--- config.mk ---
export PLATFORM = ihp-sg13g2
export DESIGN_NAME = qs_srt_range_sched
export DESIGN_NICKNAME = d
export VERILOG_FILES = /design/src/rtl/qs_srt_range_sched.sv
export SDC_FILE = /design/constraint.sdc
export NUM_CORES = 1
export LEC_CHECK = 0
export BUFFER_PORTS_ARGS = -buffer_cell sg13g2_buf_2
export CORE_ASPECT_RATIO = 1.75
export CORE_MARGIN = 20
export CORE_UTILIZATION = 30
export DETAILED_ROUTE_END_ITERATION = 8
export HOLD_SLACK_MARGIN = 0.15
export SYNTH_ARGS = -nofsm -noshare
export SYNTH_HDL_FRONTEND = slang
export SYNTH_SLANG_ARGS = --single-unit
--- constraint.sdc ---
create_clock -name clk -period 2.7 [get_ports clk]
set_clock_uncertainty 0.2 [all_clocks]
set_input_delay 0.27 -clock clk [delete_from_list [all_inputs] [get_ports clk]]
set_output_delay 0.27 -clock clk [all_outputs]
set_load 0.01 [all_outputs]
--- src/rtl/qs_srt_range_sched.sv ---
// Quicksort range scheduler: seeds the sort stack with {0,n-1}, pops one range
//   at a time for the partition engine, pushes the surviving sub-ranges back
//   (larger first) and pulses done_r once the stack drains.
// Latency: done_r one cycle after start for n<2; otherwise each range costs
//   about 5 cycles of stack traffic plus engine time.
// Backpressure: rng_vld_r/rng_lo_r/rng_hi_r hold until rng_rdy; only one stack
//   command is ever in flight and each cmd_vld_r is a single-cycle pulse.
// Ports: clk, rst (sync, active-low); start/n command in; busy_r/done_r/err_r
//   status; rng_* range offer to the partition engine; part_done/part_pivot
//   engine result; cmd_* stack command out; head_r/head_vld_r/cmd_err_w/
//   empty_w/full_w stack response in.
// Optional build macro QS_SRT_RANGE_SCHED_STATS_EN adds stat_rng_r (ranges
//   issued, saturating) and stat_depth_r (peak stack occupancy).
module qs_srt_range_sched #(
  parameter  int N  = 16,
  parameter  int SN = 16,
  localparam int AW = $clog2(N)
) (
  input  logic            clk,
  input  logic            rst,
  input  logic            start,
  input  logic [AW:0]     n,
  output logic            busy_r,
  output logic            done_r,
  output logic            err_r,
  output logic            rng_vld_r,
  input  logic            rng_rdy,
  output logic [AW-1:0]   rng_lo_r,
  output logic [AW-1:0]   rng_hi_r,
  input  logic            part_done,
  input  logic [AW-1:0]   part_pivot,
  output logic            cmd_vld_r,
  output logic            cmd_push_r,
  output logic [2*AW-1:0] cmd_push_dat_r,
  output logic            cmd_clr_r,
  input  logic [2*AW-1:0] head_r,
  input  logic            head_vld_r,
  input  logic            cmd_err_w,
  input  logic            empty_w,
  input  logic            full_w
`ifdef QS_SRT_RANGE_SCHED_STATS_EN
  ,
  output logic [15:0]     stat_rng_r,
  output logic [AW:0]     stat_depth_r
`endif
);

  typedef enum logic [3:0] {
    ST_IDLE,
    ST_SEED,
    ST_CHK,
    ST_POP,
    ST_WAIT_HEAD,
    ST_OFFER,
    ST_WAIT_PART,
    ST_PUSH_A,
    ST_PUSH_B,
    ST_FIN
  } state_t;

  localparam logic [AW:0]   ONE_X = (AW+1)'(1);
  localparam logic [AW:0]   TWO_X = (AW+1)'(2);
  localparam logic [AW-1:0] ONE_A = AW'(1);

  state_t          state_r, state_d;
  logic            busy_d, done_d, err_d;
  logic            rng_vld_d;
  logic [AW-1:0]   rng_lo_d, rng_hi_d;
  logic            cmd_vld_d, cmd_push_d, cmd_clr_d;
  logic [2*AW-1:0] cmd_dat_d;
  logic [AW-1:0]   seed_hi_r, seed_hi_d;
  // Pending sub-ranges from the last partition, already in push order.
  logic            a_vld_r, a_vld_d, b_vld_r, b_vld_d;
  logic [2*AW-1:0] a_dat_r, a_dat_d, b_dat_r, b_dat_d;

  // Full stack status is not needed: overflow is reported through cmd_err_w.
  logic unused_ok;
  assign unused_ok = full_w & (SN > 0);

  // Sub-range split, evaluated one bit wider so p=0 or p=N-1 cannot wrap.
  logic [AW:0]     lo_x, hi_x, piv_x, len_l, len_r;
  logic            l_vld, r_vld, l_first;
  logic [2*AW-1:0] l_dat, r_dat;

  assign lo_x    = {1'b0, rng_lo_r};
  assign hi_x    = {1'b0, rng_hi_r};
  assign piv_x   = {1'b0, part_pivot};
  assign l_vld   = piv_x > (lo_x + ONE_X);
  assign r_vld   = hi_x > (piv_x + ONE_X);
  assign len_l   = piv_x - lo_x;
  assign len_r   = hi_x - piv_x;
  assign l_first = (len_l >= len_r);
  // Only meaningful when the matching *_vld is set, so the AW-bit +/-1 is safe.
  assign l_dat   = {rng_lo_r, part_pivot - ONE_A};
  assign r_dat   = {part_pivot + ONE_A, rng_hi_r};

  always_comb begin
    state_d    = state_r;
    busy_d     = busy_r;
    done_d     = 1'b0;
    err_d      = err_r;
    rng_vld_d  = 1'b0;
    rng_lo_d   = rng_lo_r;
    rng_hi_d   = rng_hi_r;
    cmd_vld_d  = 1'b0;
    cmd_push_d = cmd_push_r;
    cmd_dat_d  = cmd_push_dat_r;
    cmd_clr_d  = 1'b0;
    seed_hi_d  = seed_hi_r;
    a_vld_d    = a_vld_r;
    a_dat_d    = a_dat_r;
    b_vld_d    = b_vld_r;
    b_dat_d    = b_dat_r;

    case (state_r)
      ST_IDLE: begin
        if (start) begin
          if (n < TWO_X) begin
            done_d = 1'b1;
          end else begin
            busy_d    = 1'b1;
            cmd_clr_d = 1'b1;
            // n==N wraps to 0 in AW bits, so n-1 still lands on N-1.
            seed_hi_d = n[AW-1:0] - ONE_A;
            state_d   = ST_SEED;
          end
        end
      end
      ST_SEED: begin
        cmd_vld_d  = 1'b1;
        cmd_push_d = 1'b1;
        cmd_dat_d  = {{AW{1'b0}}, seed_hi_r};
        state_d    = ST_CHK;
      end
      ST_CHK: begin
        // While a command is still on the port, empty_w has not caught up yet.
        if (!cmd_vld_r) begin
          state_d = empty_w ? ST_FIN : ST_POP;
        end
      end
      ST_POP: begin
        cmd_vld_d  = 1'b1;
        cmd_push_d = 1'b0;
        state_d    = ST_WAIT_HEAD;
      end
      ST_WAIT_HEAD: begin
        if (head_vld_r) begin
          rng_lo_d  = head_r[2*AW-1:AW];
          rng_hi_d  = head_r[AW-1:0];
          rng_vld_d = 1'b1;
          state_d   = ST_OFFER;
        end
      end
      ST_OFFER: begin
        if (rng_rdy) begin
          state_d = ST_WAIT_PART;
        end else begin
          rng_vld_d = 1'b1;
        end
      end
      ST_WAIT_PART: begin
        if (part_done) begin
          if (l_vld && r_vld) begin
            a_vld_d = 1'b1;
            b_vld_d = 1'b1;
            a_dat_d = l_first ? l_dat : r_dat;
            b_dat_d = l_first ? r_dat : l_dat;
          end else begin
            a_vld_d = l_vld | r_vld;
            b_vld_d = 1'b0;
            a_dat_d = l_vld ? l_dat : r_dat;
          end
          state_d = ST_PUSH_A;
        end
      end
      ST_PUSH_A: begin
        if (a_vld_r) begin
          cmd_vld_d  = 1'b1;
          cmd_push_d = 1'b1;
          cmd_dat_d  = a_dat_r;
        end
        state_d = ST_PUSH_B;
      end
      ST_PUSH_B: begin
        // Leave a gap after the first push so commands never run back-to-back.
        if (!cmd_vld_r) begin
          if (b_vld_r) begin
            cmd_vld_d  = 1'b1;
            cmd_push_d = 1'b1;
            cmd_dat_d  = b_dat_r;
          end
          state_d = ST_CHK;
        end
      end
      ST_FIN: begin
        done_d  = 1'b1;
        busy_d  = 1'b0;
        state_d = ST_IDLE;
      end
      default: begin
        state_d = ST_IDLE;
        busy_d  = 1'b0;
      end
    endcase

    // A stack fault ends the sort; done_r still pulses via FIN.
    if (cmd_err_w && (state_r != ST_IDLE) && (state_r != ST_FIN)) begin
      err_d     = 1'b1;
      state_d   = ST_FIN;
      cmd_vld_d = 1'b0;
      rng_vld_d = 1'b0;
    end
  end

  always_ff @(posedge clk) begin
    if (!rst) begin
      state_r        <= ST_IDLE;
      busy_r         <= 1'b0;
      done_r         <= 1'b0;
      err_r          <= 1'b0;
      rng_vld_r      <= 1'b0;
      rng_lo_r       <= '0;
      rng_hi_r       <= '0;
      cmd_vld_r      <= 1'b0;
      cmd_push_r     <= 1'b0;
      cmd_push_dat_r <= '0;
      cmd_clr_r      <= 1'b0;
      seed_hi_r      <= '0;
      a_vld_r        <= 1'b0;
      a_dat_r        <= '0;
      b_vld_r        <= 1'b0;
      b_dat_r        <= '0;
    end else begin
      state_r        <= state_d;
      busy_r         <= busy_d;
      done_r         <= done_d;
      err_r          <= err_d;
      rng_vld_r      <= rng_vld_d;
      rng_lo_r       <= rng_lo_d;
      rng_hi_r       <= rng_hi_d;
      cmd_vld_r      <= cmd_vld_d;
      cmd_push_r     <= cmd_push_d;
      cmd_push_dat_r <= cmd_dat_d;
      cmd_clr_r      <= cmd_clr_d;
      seed_hi_r      <= seed_hi_d;
      a_vld_r        <= a_vld_d;
      a_dat_r        <= a_dat_d;
      b_vld_r        <= b_vld_d;
      b_dat_r        <= b_dat_d;
    end
  end

`ifdef QS_SRT_RANGE_SCHED_STATS_EN
  logic        start_acc;
  logic [AW:0] occ_r;

  assign start_acc = (state_r == ST_IDLE) && start && (n >= TWO_X);

  // Shadow occupancy follows accepted commands only; faulted ones change nothing.
  always_ff @(posedge clk) begin
    if (!rst) begin
      stat_rng_r   <= '0;
      stat_depth_r <= '0;
      occ_r        <= '0;
    end else if (start_acc) begin
      stat_rng_r   <= '0;
      stat_depth_r <= '0;
      occ_r        <= '0;
    end else begin
      if (rng_vld_r && rng_rdy && (stat_rng_r != 16'hFFFF)) begin
        stat_rng_r <= stat_rng_r + 16'd1;
      end
      if (cmd_clr_r) begin
        occ_r <= '0;
      end else if (cmd_vld_r && !cmd_err_w) begin
        if (cmd_push_r) begin
          occ_r <= occ_r + ONE_X;
          if ((occ_r + ONE_X) > stat_depth_r) begin
            stat_depth_r <= occ_r + ONE_X;
          end
        end else begin
          occ_r <= occ_r - ONE_X;
        end
      end
    end
  end
`endif

endmodule
==> flow_summary.toml <==
[timing]
setup_ws_ns = 0.269
tightest_slew_ns = 0.367
rsz0062_at_grt = "no"
drv_slew = 0
slew_headroom = 0.853
fin_crit_sh = 0.900
setup_tns_ns = 0
setup_viol = 0
holdWs_ns = 0.149
hold_viol = 0
fmaxAchievable_mhz = 411
min_period_ns = 2.43
drv_fanout = 0

[layout]
fill_cells = 1388
final_area_sq_um = 7910
antenna_cells = 0
final_util = 0.383
fin_nets = 626
synthToLayoutAreaGrowth_pct = 24.7
drive_gt1_frac = 0.117
instances_no_fill = 605

[critical_path]
critPathLaunch = "rng_lo_r[0]$_SDFFE_PN0P_"
crit_required_ns = 2.56
timing.rr.end = "b_dat_r[0]$_SDFFE_PN0P_"
crit_arrival_ns = 2.29
critPathTopFamily = "buffers and inverters"
worstRegToRegCells = 12
critPathKind = "flop to flop"
critical_path.max_fanout = 8
cp_common_cell = "o21ai_1"
max_stage_delay_ns = 0.38
cpMaxStageDelayCell = "dlygate4sd3_1"
cp_cell_sequence = "buf_1 -> buf_1 -> inv_1 -> mux2_1 -> a22oi_1 -> o21ai_1 -> o21ai_1 -> nand2b_1 -> or2_1 -> nand3_1 -> dlygate4sd3_1 -> o21ai_1"
cp.depth = 12
worstReg2RegStart = "rng_lo_r[0]$_SDFFE_PN0P_"
end_kind = "flop"
start_kind = "flop"
endpoint = "b_dat_r[0]$_SDFFE_PN0P_"
crit_buf_inv = 4
r2r_slack_ns = 0.27

[yosys]
synth_compound_area_frac = 0.182
ys_ff_latch = 49
synthCells = 452
synth_cell_type_count = 38
yosys.area_share.simple = 0.296
synth_area_sq_um = 6340
muxShareOfSynthArea = 0.0257
synth_comb_area_leader = "simple AND/OR/NAND/NOR gates"
seq_area_frac_synth = 0.378
yosysWarnings = 1
synthXorXnorAreaFrac = 0.0252
synth_area_per_cell_sq_um = 14.0

[global_route]
grt_pass1_wl_um = 22200
antenna_found_initial = 0
grt_pass1_vias = 3482
grt_max_degree = 9
grtUsageTotal = 0.0562
grt-ovfl-total = 0

[placement]
placed_area_sq_um = 6910
dp_hpwl_um = 11300
place_inst = 542
post-place-ws_ns = 0.254
place_congestion = 0.489
numPortBuffers = 47

[drt]
post_drt_via_cell_ratio = 6.04
drc = 0
drt_iter0_markers = 230
wl_metal4_um = 917
vias = 3655
wl_metal3_um = 4780
antenna_left = 0
wire_per_inst_um = 23.2
firstDrtPassIters = 4
wl_um = 14000
metal2Wirelength_um = 8320

[clock_tree]
path_clk_slew_ns = 0.03
clockBufferDepth = 2
clkSinkCount = 49
postCtsResizedCells = 0
numCtsBuffers = 9
root_buffer = "buf_8"
insertion_delay_ns = 0.18
htree_levels = 3
cts_tree = "built"

[floorplanning]
die_area_sq_um = 34800
tap_cells = 0
fp.dieH_um = 232
pin_count = 49
rows = 50
start_util = 0.307
dieWidth_um = 150
core_sq_um = 20700

[power]
p_seq_frac = 0.529
intPower_mw = 1.68
power.static_leakage_nw = 827
ir_worst_vdd_v = 0.00303
clockPowerShare = 0.197
power_density_nw_per_um2 = 280
p_total_mw = 2.22
swShare = 0.243
combPwrFrac = 0.274
p_switching_uw = 539

[flow_run]
max_cap_violations = 0

[run_status]
status = "finished, final reports clean"

[worst_hold_path]
min-delay-start = "a_dat_r[2]$_SDFFE_PN0P_"
worstHoldPathType = "flop to flop"
[how the worst min path moves through the flow]
stage | to | slack [ns] | depth (start not counted)
finish | a_dat_r[2]$_SDFFE_PN0P_ | 0.15 | 2
floorplan | b_dat_r[4]$_SDFFE_PN0P_ | 0.07 | 2
CTS | a_dat_r[2]$_SDFFE_PN0P_ | 0.15 | 2
global route | seed_hi_r[1]$_SDFFE_PN0P_ | 0.16 | 4
global placement | b_dat_r[2]$_SDFFE_PN0P_ | 0.08 | 2
detailed placement | b_dat_r[0]$_SDFFE_PN0P_ | 0.09 | 2
[area by class of cell]
type / count / area [sq um] / area share
Sequential cell: 49 / 2400 / 0.303
Multi-Input combinational cell: 343 / 3360 / 0.424
Clock inverter: 7 / 38.1 / 0.00481
Timing Repair Buffer: 127 / 1440 / 0.182
Clock buffer: 9 / 212 / 0.0268
Tie cell: 49 / 356 / 0.0449
Inverter: 21 / 114 / 0.0144
[cells by family (layout without fill, tap and decap cells)]
family / Yosys count / count (layout)
AND/OR/NAND/NOR: 207 / 207
flip-flops: 49 / 49
other: 1 / 49
XOR/XNOR: 11 / 11
multiplexers: 9 / 9
AO/OA/AOI/OAI: 116 / 116
buffers and inverters: 59 / 164
[worst register-to-register path, stage delays in order (launching register included)]
cell and delay [ns]:
dfrbpq_1 0.24, buf_1 0.19, buf_1 0.16, inv_1 0.09, mux2_1 0.14, a22oi_1 0.11
o21ai_1 0.10, o21ai_1 0.17, nand2b_1 0.16, or2_1 0.24, nand3_1 0.08, dlygate4sd3_1 0.38
o21ai_1 0.05
[power groups by stage]
stage | combinational [mW] | sequential, mW | clock, mW
detailed placement | 0.483 | 1.19 | 0
global placement | 0.476 | 1.18 | 0
floorplan | 0.353 | 1.18 | 0
finish | 0.607 | 1.17 | 0.437
global route | 0.675 | 1.18 | 0.476
CTS | 0.603 | 1.17 | 0.446
[registers in the layout, summed over array words and instances (netlist names), 4 cells and up]
signal and flops:
a_dat_r 8, rng_lo_r 4, rng_hi_r 4, cmd_push_dat_r 8
state_r 4, seed_hi_r 4, b_dat_r 8
[cell usage after synthesis]
cell / number / area share
nand2_1: 42 / 0.048
buf_1: 21 / 0.024
nor4_1: 5 / 0.0086
nand4_1: 3 / 0.0051
nand2b_1: 21 / 0.030
and2_1: 10 / 0.014
or4_1: 3 / 0.0069
nor2b_1: 15 / 0.021
tiehi: 1 / 0.0011
nor2b_2: 3 / 0.0060
a21oi_2: 2 / 0.0046
nor4_2: 1 / 0.0034
or2_1: 3 / 0.0043
dfrbpq_1: 49 / 0.38
nor3_1: 20 / 0.029
xor2_1: 1 / 0.0023
or3_1: 7 / 0.014
nor2_1: 34 / 0.039
buf_16: 1 / 0.0071
mux2_1: 9 / 0.026
nand2b_2: 2 / 0.0046
a221oi_1: 8 / 0.018
nand3b_1: 5 / 0.010
buf_2: 5 / 0.0071
o21ai_1: 40 / 0.057
a21o_2: 1 / 0.0023
and3_1: 5 / 0.010
nand3_1: 25 / 0.036
buf_4: 4 / 0.0092
inv_1: 21 / 0.018
xnor2_1: 10 / 0.023
and4_1: 1 / 0.0023
buf_8: 7 / 0.026
nand2_2: 1 / 0.0017
a22oi_1: 19 / 0.032
nor2_2: 1 / 0.0017
a21o_1: 3 / 0.0060
a21oi_1: 43 / 0.061
[metal layers]
layer,global-route usage,share of wire,up-vias
Metal1,-,-,1859
Metal2,0.167,0.59,1667
Metal3,0.0672,0.34,127
Metal4,0.00116,0.065,2
Metal5,0,0.0013,-
[layout by cell type (no fill, tap or decap)]
cell type and count:
a21o_1 3, a21o_2 1, a21oi_1 43, a21oi_2 2, a221oi_1 8, a22oi_1 19
and2_1 10, and3_1 5, and4_1 1, buf_1 30, buf_2 50, buf_4 1
buf_8 9, dfrbpq_1 49, dlygate4sd3_1 46, inv_1 28, mux2_1 9, nand2_1 42
nand2_2 1, nand2b_1 21, nand2b_2 2, nand3_1 25, nand3b_1 5, nand4_1 3
nor2_1 34, nor2_2 1, nor2b_1 15, nor2b_2 3, nor3_1 20, nor4_1 5
nor4_2 1, o21ai_1 40, or2_1 3, or3_1 7, or4_1 3, tiehi 49
xnor2_1 10, xor2_1 1
[what timing repair did]
| item | CTS | global route |
|---|---|---|
| setup buffers | 0 | 1 |
| setup endpoints to repair | 0 | 2 |
| hold buffers | 46 | 0 |
| hold endpoints to repair | 40 | 0 |
Note: power is estimated with default switching activity, not from simulation.
